## src/rtl/crank_decoder.sv

```systemverilog
// Missing-tooth crank wheel decoder.
// Emits absolute tooth index, tooth strobe, lock state and tooth period.
module crank_decoder #(
  parameter int TEETH_TOTAL   = 36,
  parameter int TEETH_MISSING = 1,
  parameter int timer_length  = 24,
  parameter int MIN_PERIOD    = 16,
  parameter logic [timer_length-1:0] STALL_COUNTS =
    {timer_length{1'b1}}
) (
  input  logic                    clk,
  input  logic                    reset,
  input  logic                    crank_in,
  output logic [7:0]              tooth_num,
  output logic                    tooth_edge,
  output logic                    synced,
  output logic                    sync_err,
  output logic [timer_length-1:0] tooth_period
);

  localparam int W = timer_length + 2;
  localparam logic [7:0] LAST =
    8'(TEETH_TOTAL - TEETH_MISSING - 1);
  localparam logic [timer_length-1:0] MIN_P =
    timer_length'(MIN_PERIOD);

  typedef enum logic [1:0] {
    STOPPED,
    WAIT_REF,
    SEEK_GAP,
    SYNCED
  } state_t;

  state_t state, state_n;

  logic [2:0] sync_q;
  logic       raw_edge;

  logic [timer_length-1:0] cnt, cnt_n;
  logic [timer_length-1:0] prev_period, prev_n;
  logic [timer_length-1:0] per_n;
  logic [7:0]              num_n;
  logic                    edge_n, synced_n, err_n;

  logic         accept, stall, gap, at_last;
  logic [W-1:0] cnt2, prev3;

  // sync_q[2] holds the previous synchronized level for edge detect
  always_ff @(posedge clk or posedge reset) begin
    if (reset) begin
      sync_q   <= '0;
      raw_edge <= 1'b0;
    end else begin
      sync_q   <= {sync_q[1:0], crank_in};
      raw_edge <= sync_q[1] & ~sync_q[2];
    end
  end

  assign accept  = raw_edge && (cnt >= MIN_P);
  assign stall   = (cnt == STALL_COUNTS) && (state != STOPPED);
  assign cnt2    = {1'b0, cnt, 1'b0};
  assign prev3   = {2'b00, prev_period}
                 + {1'b0, prev_period, 1'b0};
  assign gap     = cnt2 > prev3;
  assign at_last = tooth_num == LAST;

  always_comb begin
    state_n  = state;
    cnt_n    = (cnt == STALL_COUNTS) ? cnt : cnt + 1'b1;
    prev_n   = prev_period;
    per_n    = tooth_period;
    num_n    = tooth_num;
    edge_n   = 1'b0;
    synced_n = synced;
    err_n    = 1'b0;
    if (accept) begin
      cnt_n = timer_length'(1);
      per_n = cnt;
      unique case (state)
        STOPPED: state_n = WAIT_REF;
        WAIT_REF: begin
          prev_n  = cnt;
          state_n = SEEK_GAP;
        end
        SEEK_GAP: begin
          if (gap) begin
            num_n    = '0;
            edge_n   = 1'b1;
            synced_n = 1'b1;
            state_n  = SYNCED;
          end else begin
            prev_n = cnt;
          end
        end
        SYNCED: begin
          unique case (1'b1)
            (at_last && gap): begin
              num_n  = '0;
              edge_n = 1'b1;
            end
            (!at_last && !gap): begin
              num_n  = tooth_num + 8'd1;
              edge_n = 1'b1;
              prev_n = cnt;
            end
            default: begin
              // Gap seen early or missing at LAST: drop lock
              synced_n = 1'b0;
              err_n    = 1'b1;
              state_n  = SEEK_GAP;
              if (!gap) prev_n = cnt;
            end
          endcase
        end
        default: state_n = STOPPED;
      endcase
    end else if (stall) begin
      state_n  = STOPPED;
      synced_n = 1'b0;
      prev_n   = '0;
      err_n    = synced;
    end
  end

  always_ff @(posedge clk or posedge reset) begin
    if (reset) begin
      state        <= STOPPED;
      cnt          <= '0;
      prev_period  <= '0;
      tooth_period <= '0;
      tooth_num    <= '0;
      tooth_edge   <= 1'b0;
      synced       <= 1'b0;
      sync_err     <= 1'b0;
    end else begin
      state        <= state_n;
      cnt          <= cnt_n;
      prev_period  <= prev_n;
      tooth_period <= per_n;
      tooth_num    <= num_n;
      tooth_edge   <= edge_n;
      synced       <= synced_n;
      sync_err     <= err_n;
    end
  end

endmodule

```

## config.mk

```make
export PLATFORM = asap7
export DESIGN_NAME = crank_decoder
export DESIGN_NICKNAME = d
export VERILOG_FILES = /design/src/rtl/crank_decoder.sv
export SDC_FILE = /design/constraint.sdc
export NUM_CORES = 1
export LEC_CHECK = 0
export BUFFER_PORTS_ARGS = -buffer_cell BUFx4_ASAP7_75t_R
export CORE_ASPECT_RATIO = 1.25
export CORE_MARGIN = 3
export CORE_UTILIZATION = 49
export CORNER = BC
export CTS_BUF_LIST = BUFx4_ASAP7_75t_R BUFx8_ASAP7_75t_R
export DETAILED_ROUTE_END_ITERATION = 16
export GPL_ROUTABILITY_DRIVEN = 1
export PLACE_DENSITY = 0.68
export SKIP_CTS_REPAIR_TIMING = 1
export SLEW_MARGIN = 25
export SYNTH_ARGS = -nofsm -noshare
export SYNTH_HDL_FRONTEND = slang
export SYNTH_SLANG_ARGS = --single-unit
```

## constraint.sdc

```tcl
# times in ps, capacitances in fF
create_clock -name clk -period 1020 [get_ports clk]
set_input_delay 255 -clock clk [delete_from_list [all_inputs] [get_ports clk]]
set_output_delay 255 -clock clk [all_outputs]
set_load 0.5 [all_outputs]
```

## asap7_excerpts/config.mk

```make
# From asap7/config.mk (excerpt)
# The design's config.mk overrides what is set with ?=.
export DONT_USE_CELLS          = *x1p*_ASAP7* *xp*_ASAP7*
export DONT_USE_CELLS          += SDF* ICG*
export PLACE_DENSITY ?= 0.60
export MIN_ROUTING_LAYER       ?= M2
export MIN_CLK_ROUTING_LAYER   ?= M4
export MAX_ROUTING_LAYER       ?= M7
```

## asap7_excerpts/tech.lef

```lef
# From asap7/lef/asap7_tech_1x_201209.lef (excerpt)
LAYER M2
  TYPE ROUTING ;
  DIRECTION HORIZONTAL ;
  WIDTH 0.018 ;
  PITCH 0.045 0.036 ;
END M2
LAYER M3
  TYPE ROUTING ;
  DIRECTION VERTICAL ;
  PITCH 0.036 ;
  WIDTH 0.018 ;
END M3
LAYER M4
  TYPE ROUTING ;
  DIRECTION HORIZONTAL ;
  PITCH 0.048 ;
  WIDTH 0.024 ;
END M4
LAYER M5
  TYPE ROUTING ;
  DIRECTION VERTICAL ;
  PITCH 0.048 ;
  WIDTH 0.024 ;
END M5
LAYER M6
  TYPE ROUTING ;
  DIRECTION HORIZONTAL ;
  PITCH 0.064 ;
  WIDTH 0.032 ;
END M6
LAYER M7
  TYPE ROUTING ;
  DIRECTION VERTICAL ;
  PITCH 0.064 ;
  WIDTH 0.032 ;
  TYPE ROUTING ;
  DIRECTION VERTICAL ;
END M7
# From asap7/lef/asap7sc7p5t_28_R_1x_220121a.lef (excerpt)
SITE asap7sc7p5t
  CLASS CORE ;
  SIZE 0.054 BY 0.270 ;
END asap7sc7p5t
```

## asap7_excerpts/setRC.tcl

```tcl
# From asap7/setRC.tcl (excerpt)
# kohm/um and fF/um, for estimates until the routed wires are extracted.
set_layer_rc -layer M2 -resistance 4.62311E-02 -capacitance 1.84542E-01
set_layer_rc -layer M3 -resistance 3.63251E-02 -capacitance 1.53955E-01
set_layer_rc -layer M4 -resistance 2.03083E-02 -capacitance 1.89434E-01
set_layer_rc -layer M5 -resistance 1.93005E-02 -capacitance 1.71593E-01
set_layer_rc -layer M6 -resistance 1.18619E-02 -capacitance 1.76146E-01
set_layer_rc -layer M7 -resistance 1.25311E-02 -capacitance 1.47030E-01
set_wire_rc -signal -resistance 3.23151E-02 -capacitance 1.73323E-01
set_wire_rc -clock -resistance 5.13971E-02 -capacitance 1.44549E-01
```

## asap7_excerpts/cells.lib

```liberty
/* Parts of the Liberty data used for synthesis and timing (excerpt, values as in the source).
   Cells: for some kinds of gate, the type with the most total area after synthesis. Some cells of
   the worst setup path after layout are included. Some of that path's arcs have their delay table,
   with only the index points near the path's slews and loads. Of an arc's conditions, only those
   that set its delay on the path are kept. The other tables are samples, cut to their first index
   points. Units and nominal conditions, the same in each file, are given once. Other cells,
   attributes and tables are omitted. */
/* asap7/lib/NLDM/asap7sc7p5t_AO_RVT_FF_nldm_211120.lib.gz */
library (asap7sc7p5t_AO_RVT_FF_nldm_211120) {
  delay_model : table_lookup;
  capacitive_load_unit (1,ff);
  leakage_power_unit : "1pW";
  time_unit : "1ps";
  voltage_unit : "1V";
  nom_temperature : 0;
  nom_voltage : 0.77;
  operating_conditions (PVT_0P77V_0C) {
    process : 1;
    temperature : 0;
    voltage : 0.77;
  }
  lu_table_template (delay_template_7x7_x1) {
    variable_1 : input_net_transition;
    variable_2 : total_output_net_capacitance;
  }
  cell (AO21x2_ASAP7_75t_R) {
    area : 0.10206;
    pin (Y) {
      direction : output;
      function : "(A1 * A2) + (B)";
      timing () {
        related_pin : "A2";
        timing_sense : positive_unate;
        timing_type : combinational;
        cell_fall (delay_template_7x7_x1) {
          index_1 ("10, 20, 40, 80");
          index_2 ("2.88, 5.76");
          values ( \
            "20.5338, 24.6547", \
            "23.5467, 27.6445", \
            "28.4088, 32.6052", \
            "35.1963, 39.4532" \
          );
        }
      }
    }
    pin (A1) {
      direction : input;
      capacitance : 0.619635;
    }
    pin (A2) {
      direction : input;
      capacitance : 0.635558;
    }
    pin (B) {
      direction : input;
      capacitance : 0.635811;
    }
  }
}
/* asap7/lib/NLDM/asap7sc7p5t_INVBUF_RVT_FF_nldm_220122.lib.gz */
library (asap7sc7p5t_INVBUF_RVT_FF_nldm_211120) {
  lu_table_template (delay_template_7x7_x1) {
    variable_1 : input_net_transition;
    variable_2 : total_output_net_capacitance;
  }
  cell (BUFx10_ASAP7_75t_R) {
    area : 0.20412;
    pin (Y) {
      direction : output;
      function : "A";
      timing () {
        related_pin : "A";
        timing_sense : positive_unate;
        timing_type : combinational;
        cell_fall (delay_template_7x7_x1) {
          index_1 ("40, 80");
          index_2 ("11.52, 23.04, 46.08");
          values ( \
            "28.781, 32.426, 38.7152", \
            "36.8139, 40.6709, 47.1225" \
          );
        }
      }
    }
    pin (A) {
      direction : input;
      capacitance : 1.3354;
    }
  }
  cell (INVx1_ASAP7_75t_R) {
    area : 0.04374;
    pin (Y) {
      direction : output;
      function : "!A";
      timing () {
        related_pin : "A";
        timing_sense : negative_unate;
        timing_type : combinational;
        cell_fall (delay_template_7x7_x1) {
          index_1 ("40, 80, 160, 320");
          index_2 ("0.72, 1.44, 2.88");
          values ( \
            "9.35102, 13.0167, 18.6943", \
            "11.6061, 16.525, 24.021", \
            "14.0438, 20.6049, 30.6629", \
            "15.9662, 24.7547, 38.2493" \
          );
        }
      }
    }
    pin (A) {
      direction : input;
      capacitance : 0.683716;
    }
  }
}
/* asap7/lib/NLDM/asap7sc7p5t_OA_RVT_FF_nldm_211120.lib.gz */
library (asap7sc7p5t_OA_RVT_FF_nldm_211120) {
  cell (OA21x2_ASAP7_75t_R) {
    area : 0.10206;
    leakage_power () {
      value : 118.393;
    }
    pin (Y) {
      direction : output;
      function : "(A1 * B) + (A2 * B)";
    }
    pin (A1) {
      direction : input;
      capacitance : 0.618357;
    }
    pin (A2) {
      direction : input;
      capacitance : 0.64849;
    }
    pin (B) {
      direction : input;
      capacitance : 0.636321;
    }
  }
}
/* asap7/lib/NLDM/asap7sc7p5t_SIMPLE_RVT_FF_nldm_211120.lib.gz */
library (asap7sc7p5t_SIMPLE_RVT_FF_nldm_250407) {
  lu_table_template (delay_template_7x7) {
    variable_1 : input_net_transition;
    variable_2 : total_output_net_capacitance;
  }
  cell (NAND2x1_ASAP7_75t_R) {
    area : 0.08748;
    cell_leakage_power : 73.0228;
    leakage_power () {
      value : 73.0228;
    }
    pin (Y) {
      direction : output;
      function : "(!A) + (!B)";
    }
    pin (A) {
      direction : input;
      capacitance : 1.07898;
    }
    pin (B) {
      direction : input;
      capacitance : 1.08055;
    }
  }
  cell (XNOR2x1_ASAP7_75t_R) {
    area : 0.17496;
    pin (Y) {
      direction : output;
      function : "(A * B) + (!A * !B)";
      timing () {
        related_pin : "A";
        timing_sense : positive_unate;
        timing_type : combinational;
        when : "B";
        cell_fall (delay_template_7x7) {
          index_1 ("10, 20");
          index_2 ("2.88, 5.76");
          values ( \
            "19.1849, 24.8991", \
            "21.9076, 27.699" \
          );
        }
      }
    }
    pin (A) {
      direction : input;
      capacitance : 1.68122;
    }
    pin (B) {
      direction : input;
      capacitance : 1.69924;
    }
  }
  cell (XNOR2x2_ASAP7_75t_R) {
    area : 0.16038;
    cell_leakage_power : 154.365;
    leakage_power () {
      value : 154.365;
    }
    pin (Y) {
      direction : output;
      function : "(A * B) + (!A * !B)";
    }
    pin (A) {
      direction : input;
      capacitance : 1.08224;
    }
    pin (B) {
      direction : input;
      capacitance : 1.01434;
    }
  }
}
/* asap7/lib/NLDM/asap7sc7p5t_SEQ_RVT_FF_nldm_220123.lib */
library (asap7sc7p5t_SEQ_RVT_FF_nldm_220123) {
  power_lut_template (passive_power_template_7x1) {
    variable_1 : input_transition_time;
  }
  cell (DFFASRHQNx1_ASAP7_75t_R) {
    area : 0.37908;
    leakage_power () {
      value : 190.671;
    }
    pin (QN) {
      direction : output;
      function : "IQN";
    }
    pin (CLK) {
      direction : input;
      capacitance : 0.503152;
      internal_power () {
        when : "(!D * !RESETN * !SETN * !QN)";
        rise_power (passive_power_template_7x1) {
          index_1 ("5, 10, 20");
          values ( \
            "0.3345, 0.32966, 0.324972" \
          );
        }
      }
    }
    pin (D) {
      direction : input;
      capacitance : 0.623429;
    }
    pin (RESETN) {
      direction : input;
      capacitance : 0.802909;
    }
    pin (SETN) {
      direction : input;
      capacitance : 1.16446;
    }
    ff (IQN,IQNN) {
      clear : "!SETN";
      clocked_on : "CLK";
      next_state : "!D";
      preset : "!RESETN";
    }
  }
}
```

# After elaboration in Yosys (flattened, before gate mapping)
# Cells that the tools add are included.
# totals
ff_bits,89
latchBits,0
ram_bits,0
mem_bits_ro,0
in_bits,3
output_inout_bits,35
word_cells,73
n_memories,0
# op_classes
n_addsub,3
n_mul,0
div_mod_pow,0
order_cmp,2
eq_ne,13
shifts,0
n_mux,28
n_bitwise,2
reduce_logical,15
# op_table
operator,count
$mux 24,5
$pmux 24 s3,1
$pmux 24 s2,1
$pmux 8 s2,2
$add 24x25->26,1
$gt 25x26->1,1
$add 24x1->24 const B,1
$eq 24x24->1 const B,1
$ge 24x5->1 const B,1
$ne 3x3->1 const B,4
$mux 1,11
$add 8x1->8 const B,1
$eq 8x6->1 const B,1
$mux 2,4
$mux 8,1
$pmux 2 s4,1
$reduce_and 4->1,2
$reduce_and 3->1,2
$reduce_bool 2->1,3
$eq 2x2->1 const B,2
$logic_and 1x1->1,4
$ne 2x2->1 const B,2
$ne 4x1->1 const B,1
$pmux 1 s2,2
other kinds (7),8

# Logic depth before layout (Yosys ltp)
# depth
word_depth,8
ltp_mapped,17
mapped_depth_nobuf,12

# Least setup slack after synthesis
# OpenSTA, ideal clock, no wires.
# synth_timing
path_kind,register to register
from,register prev_period[14]
to,register prev_period[1]
setup_time_ps,15.6
arrival_time_ps,378.3
required_time_ps,1004.4
path_slack_ps,626.1
path_stages_with_launch,15
path_buffers,3
period_less_slack_ps,393.9
path_cell_list,DFFASRHQNx1 > BUFx2 > OR4x1 > AND3x1 > OR5x1 > OR2x2 > OA211x2 > AO211x2 > OR4x2 > AND3x2 > OR3x1 > OA21x2 > BUFx6f > BUFx6f > OAI22x1
# synth_between
elab_chain_cells,7
elab_cells_between_ends,11
cone_classes,add/sub (1); order compare (1); eq/ne (1); mux (4); reduce/logical (4)
# synth_lines
item,line_no,rtl
from (decl),40,"logic [timer_length-1:0] prev_period, prev_n;"
from (signal assigned),138,prev_period <= prev_n;
$add 24x25->26 *,63,"+ {1'b0, prev_period, 1'b0};"
$gt 25x26->1 *,64,assign gap = cnt2 > prev3;
$logic_not 1->1,-,
$logic_and 1x1->1,101,(!at_last && !gap): begin
$pmux 24 s2,96,unique case (1'b1)
$pmux 24 s3,79,unique case (state)
$mux 24,76,if (accept) begin
# Mark *: on every way between the ends. The rest lies on a longest branch, timed or not.
# A chain may end at the register's enable or synchronous reset.

# Final worst setup path
# layout_timing
from,register prev_period[6]
to,register prev_period[0]
# Same word-level chain as after synthesis.

# Cells and area after synthesis, for the excerpt's cell types
# synth_cells_by_type
cell,count,total_area_um2
DFFASRHQNx1,89,33.738
XNOR2x2,37,5.934
NAND2x1,66,5.774
OA21x2,54,5.511
INVx1,83,3.630
XNOR2x1,4,0.700
AO21x2,1,0.102
other types (40),529,58.320
all cells,863,113.709

# Slew, load and delay along the final worst setup path
# With extracted wires. A load is pins plus wire; the timer also models wire resistance, so a delay can differ from the table's value at that load.
# layout_launch
path_kind,register to register
launch_clk_at_ps,49.4
# layout_arcs
cell,pins,edge_in_out,wire_delay_in_ps,in_slew_ps,load_cap_fF,arc_delay_ps,out_arrival_ps
DFFASRHQNx1,CLK to QN,rise to rise,0.0,21.7,15.46,84.3,133.7
INVx1,A to Y,rise to fall,6.7,107.6,2.71,25.2,165.6
OR5x1,E to Y,fall to fall,0.3,34.5,2.68,42.9,208.8
AO21x2,A2 to Y,fall to fall,0.4,23.3,5.17,27.2,236.5
AO21x1,A1 to Y,fall to fall,0.8,18.4,2.00,21.7,259.0
XNOR2x1,A to Y,fall to fall,0.2,13.7,5.29,24.8,284.0
XNOR2x1,B to Y,fall to fall,0.5,29.0,0.76,19.5,304.0
OR5x1,C to Y,fall to fall,0.1,15.9,1.39,34.6,338.7
OR4x1,C to Y,fall to fall,0.1,15.0,3.14,34.8,373.6
NOR2x1,B to Y,fall to rise,0.6,22.9,3.39,18.3,392.5
OR3x1,C to Y,rise to rise,0.2,26.0,10.17,40.6,433.3
OAI21x1,A2 to Y,rise to fall,0.4,65.2,11.28,37.8,471.5
BUFx10,A to Y,fall to fall,2.0,63.0,16.28,33.8,507.3
BUFx6f,A to Y,fall to fall,2.3,18.8,13.83,19.6,529.1
OAI22x1,A2 to Y,fall to rise,3.7,20.3,0.82,11.5,544.3
# layout_path_end
arrival_time_ps,544.3
required_time_ps,1055.4
path_slack_ps,511.1

==> summary.txt <==
Status
  – Outcome: finished, final reports clean

GRT
  – M3 usage: 14.7%
  – M4 global-route usage: 1.04%
  – Vias in the first global route: 7,333
  – Pin count of the biggest net entering global routing: 58
  – Global-route wire length before repair: 3.74 mm
  – Sum of overflow across all layers after global routing: 0
  – Overall fraction of global-route tracks in use: 6.20%
  – Global routing M2 resource utilization: 12.8%
  – Grt peak-use layer: M3

Setup path
  – Crit path from: prev_period[6]$_DFFE_PP0P_
  – Nature of the critical path endpoint: flip-flop
  – Slack of the worst reg-to-reg path: 511 ps
  – CP Data Arrival Time: 544 ps
  – Largest stage delay on the critical path: 84 ps
  – Sort of element at the start of the critical path: flip-flop
  – Max Fanout on Critical Path: 18
  – Cell count of the worst reg-to-reg path: 14
  – Reg-to-reg endpoint: prev_period[0]$_DFFE_PP0P_
  – Classification of the worst setup path: reg2reg
  – Startpoint of the worst register-to-register path: prev_period[6]$_DFFE_PP0P_
  – Worst Path Buf+Inv: 3
  – Cell with the largest stage delay on the worst path: DFFASRHQNx1
  – Top Family by Delay on Critical Path: simple AND/OR/NAND/NOR gates
  – Crit-path cells: INVx1 -> OR5x1 -> AO21x2 -> AO21x1 -> XNOR2x1 -> XNOR2x1 -> OR5x1 -> OR4x1 -> NOR2x1 -> OR3x1 -> OAI21x1 -> BUFx10 -> BUFx6f -> OAI22x1
  – Required time at the worst-slack endpoint: 1055 ps

STA
  – FMAX: 1970 MHz
  – Hold Fails Final Rpt: 0
  – Min Tclk post-route: 509 ps
  – Slew @ Worst Pin: 142 ps
  – Final Hold Slack: 28.9 ps
  – Unrepaired setup endpoints after global routing: false
  – Slew HR: 55.6%
  – Worst path setup slack after routing: 511 ps
  – Portion of the clock cycle consumed by the worst path in the final layout: 49.9%
  – Setup Total Neg Slack: 0 ps
  – Final Max Slew Viols: 0
  – Final worst clock skew: 4.49 ps
  – Final count of negative-setup-slack endpoints: 0

Hold path
  – Min-Delay Endpoint: sync_q[1]$_DFF_PP0_
  – Worst hold path type: reg2reg
  – Worst hold start: sync_q[0]$_DFF_PP0_
  – WHS Path Cells: 1

Yosys
  – Average cell area after synthesis: 0.132 um2
  – Most area-hungry cell type in the Yosys netlist: DFFASRHQNx1
  – Synth Cell Area: 114 um2
  – Sequential element share of the synthesized area: 29.7%
  – Primary FF master, synth: DFFASRHQNx1
  – Yosys reg bits: 89
  – Gate count after technology mapping: 863
  – Unique cell type count in the Yosys netlist: 47
  – Leading cell types by total area after synthesis: DFFASRHQNx1, XNOR2x2, NAND2x1, OA21x2, OAI22x1
  – Share of synthesized flip-flops with an asynchronous set or reset: 100%
  – Synth Warn #: 1
  – Synth top area share: 29.7%

Final layout
  – Share of cells above drive strength 1: 29.8%
  – Net count, final: 925
  – Top library cells by usage in the layout, fill and taps aside: DFFASRHQNx1, TIEHIx1, INVx1
  – Final cell count without fillers: 1,051
  – Number of diodes: 0
  – Syn-to-layout area delta: 5.87%
  – Area of the multi-input gates: 69.3 um2
  – Cell area after layout: 120 um2
  – Number of filler instances in the final layout: 1,250
  – Register area: 33.7 um2
  – End-of-flow core utilization: 53.1%

Power
  – Comb power frac: 53.5%
  – Clock network fraction of total power: 14.0%
  – Int Pwr: 0.322 mW
  – P_sw: 0.243 mW
  – Total chip power: 0.566 mW
  – Switching share of total power: 43.0%
  – Peak VDD IR: 1.52 mV
  – Sequential share of power: 32.4%
  – Cell area power density: 4700 mW/mm2
  – Static leakage: 68.5 nW

Clocking
  – Number of buffers added by the clock tree synthesis step: 9
  – Clock root buffer: BUFx4
  – Number of sinks handled by clock tree synthesis: 89
  – Largest buffer count on any clock path: 2
  – Clock slew at reported path FFs: 22 ps
  – Clock tree from TritonCTS: built
  – Clock network latency to the later pin of the worst-skew pair: 51 ps
  – Level count of the clock H-tree: 3

Floorplan
  – DIE AREA: 452 um2
  – Chip height: 23.0 um
  – Number of rows in the core area: 62
  – Core region area: 227 um2
  – Starting Density: 50.1%
  – # IOs: 38
  – Die width: 19.6 um

Detailed routing
  – Final WL: 2.36 mm
  – Number of vias in the routed layout: 8,126
  – Remaining design rule violation count: 0
  – Sum of M3 wire segment lengths after detailed routing: 1.35 mm
  – First-pass DRT Iterations: 4
  – Post-route antenna net violation count: 0
  – Detailed-routing wirelength on M2: 835 um
  – Vias/cell: 7.73
  – Wire length per cell: 2.25 um
  – M4 routed wirelength: 140 um
  – First DRT Iteration DRCs: 246

Placement
  – Final estimated routing congestion in global placement: 0.555
  – Pre-CTS setup slack: 497 ps
  – Placed instance count: 1,033
  – Placed wire-length estimate: 1.82 mm
  – Area post-placement: 118 um2
  – Number of input and output port buffers inserted: 37

Job
  – Count of max-cap constraint violations: 0
## sequential cells by signal, summed over array words and instances (netlist names)
name          count
cnt              24
prev_period      24
raw_edge          1
state             2
sync_err          1
sync_q            3
synced            1
tooth_edge        1
tooth_num         8
tooth_period     24
## synthesized netlist by cell type (all sizes together) (19+ instances only)
master and instances:
AND2 23, AND3 42, AO21 43, BUF 81
DFFASRHQN 89, INV 85, NAND2 66, NOR2 19
OA21 54, OA211 20, OAI22 34, OR2 24
OR3 46, OR4 30, XNOR2 41
## layout make-up
cell class              count  share of cell area (%)
inverters                  85                    3.12
clock inverters             6                   0.642
repair buffers             41                    3.57
clock buffers              10                   0.848
tie cells                  89                    3.23
well taps                 124                    3.00
flip-flops and latches     89                    28.0
multi-input cells         607                    57.6
## logic make-up after synthesis
family	count (synthesis)	synth area share (%)
AOI/OAI and AO/OA	242	26.9
xor gates and xnor gates	58	8.23
adders and majority gates	3	0.346
buffers and inverters	166	9.36
DFF	89	29.7
other	1	0.0385
and+or+nand+nor	304	25.5
## per-layer routing
layer	vias up	share of wire, %
M1	3107	-
M2	4638	35
M3	344	57
M4	37	5.9
M5	0	1.4
M6	0	0
M7	-	0
## power by group through the flow
stage               logic [mW]  registers, mW  clock network, mW
floorplan                0.294          0.153                  0
global placement         0.300          0.187                  0
detailed placement       0.302          0.187                  0
CTS                      0.303          0.184             0.0805
global route             0.316          0.186             0.0840
finish                   0.303          0.183             0.0795
## worst reg2reg max path: cells and delay by family, from the launching register on
| family | cells | stage delay [ps] |
|---|---|---|
| AO/OA/AOI/OAI | 4 | 104 |
| flip-flops | 1 | 84 |
| AND/OR/NAND/NOR | 5 | 173 |
| XOR/XNOR | 2 | 45 |
| buffers and inverters | 3 | 89 |
## worst max path at each step
stage / slack [ps] / cells past startpoint / endpoint
floorplan: 603 / 1 / cnt[0]$_DFFE_PP0P_
global placement: 502 / 12 / prev_period[3]$_DFFE_PP0P_
detailed placement: 497 / 12 / prev_period[0]$_DFFE_PP0P_
CTS: 491 / 12 / prev_period[0]$_DFFE_PP0P_
global route: 497 / 14 / prev_period[5]$_DFFE_PP0P_
finish: 511 / 14 / prev_period[0]$_DFFE_PP0P_
No activity file was read; power rests on OpenSTA's default activity.
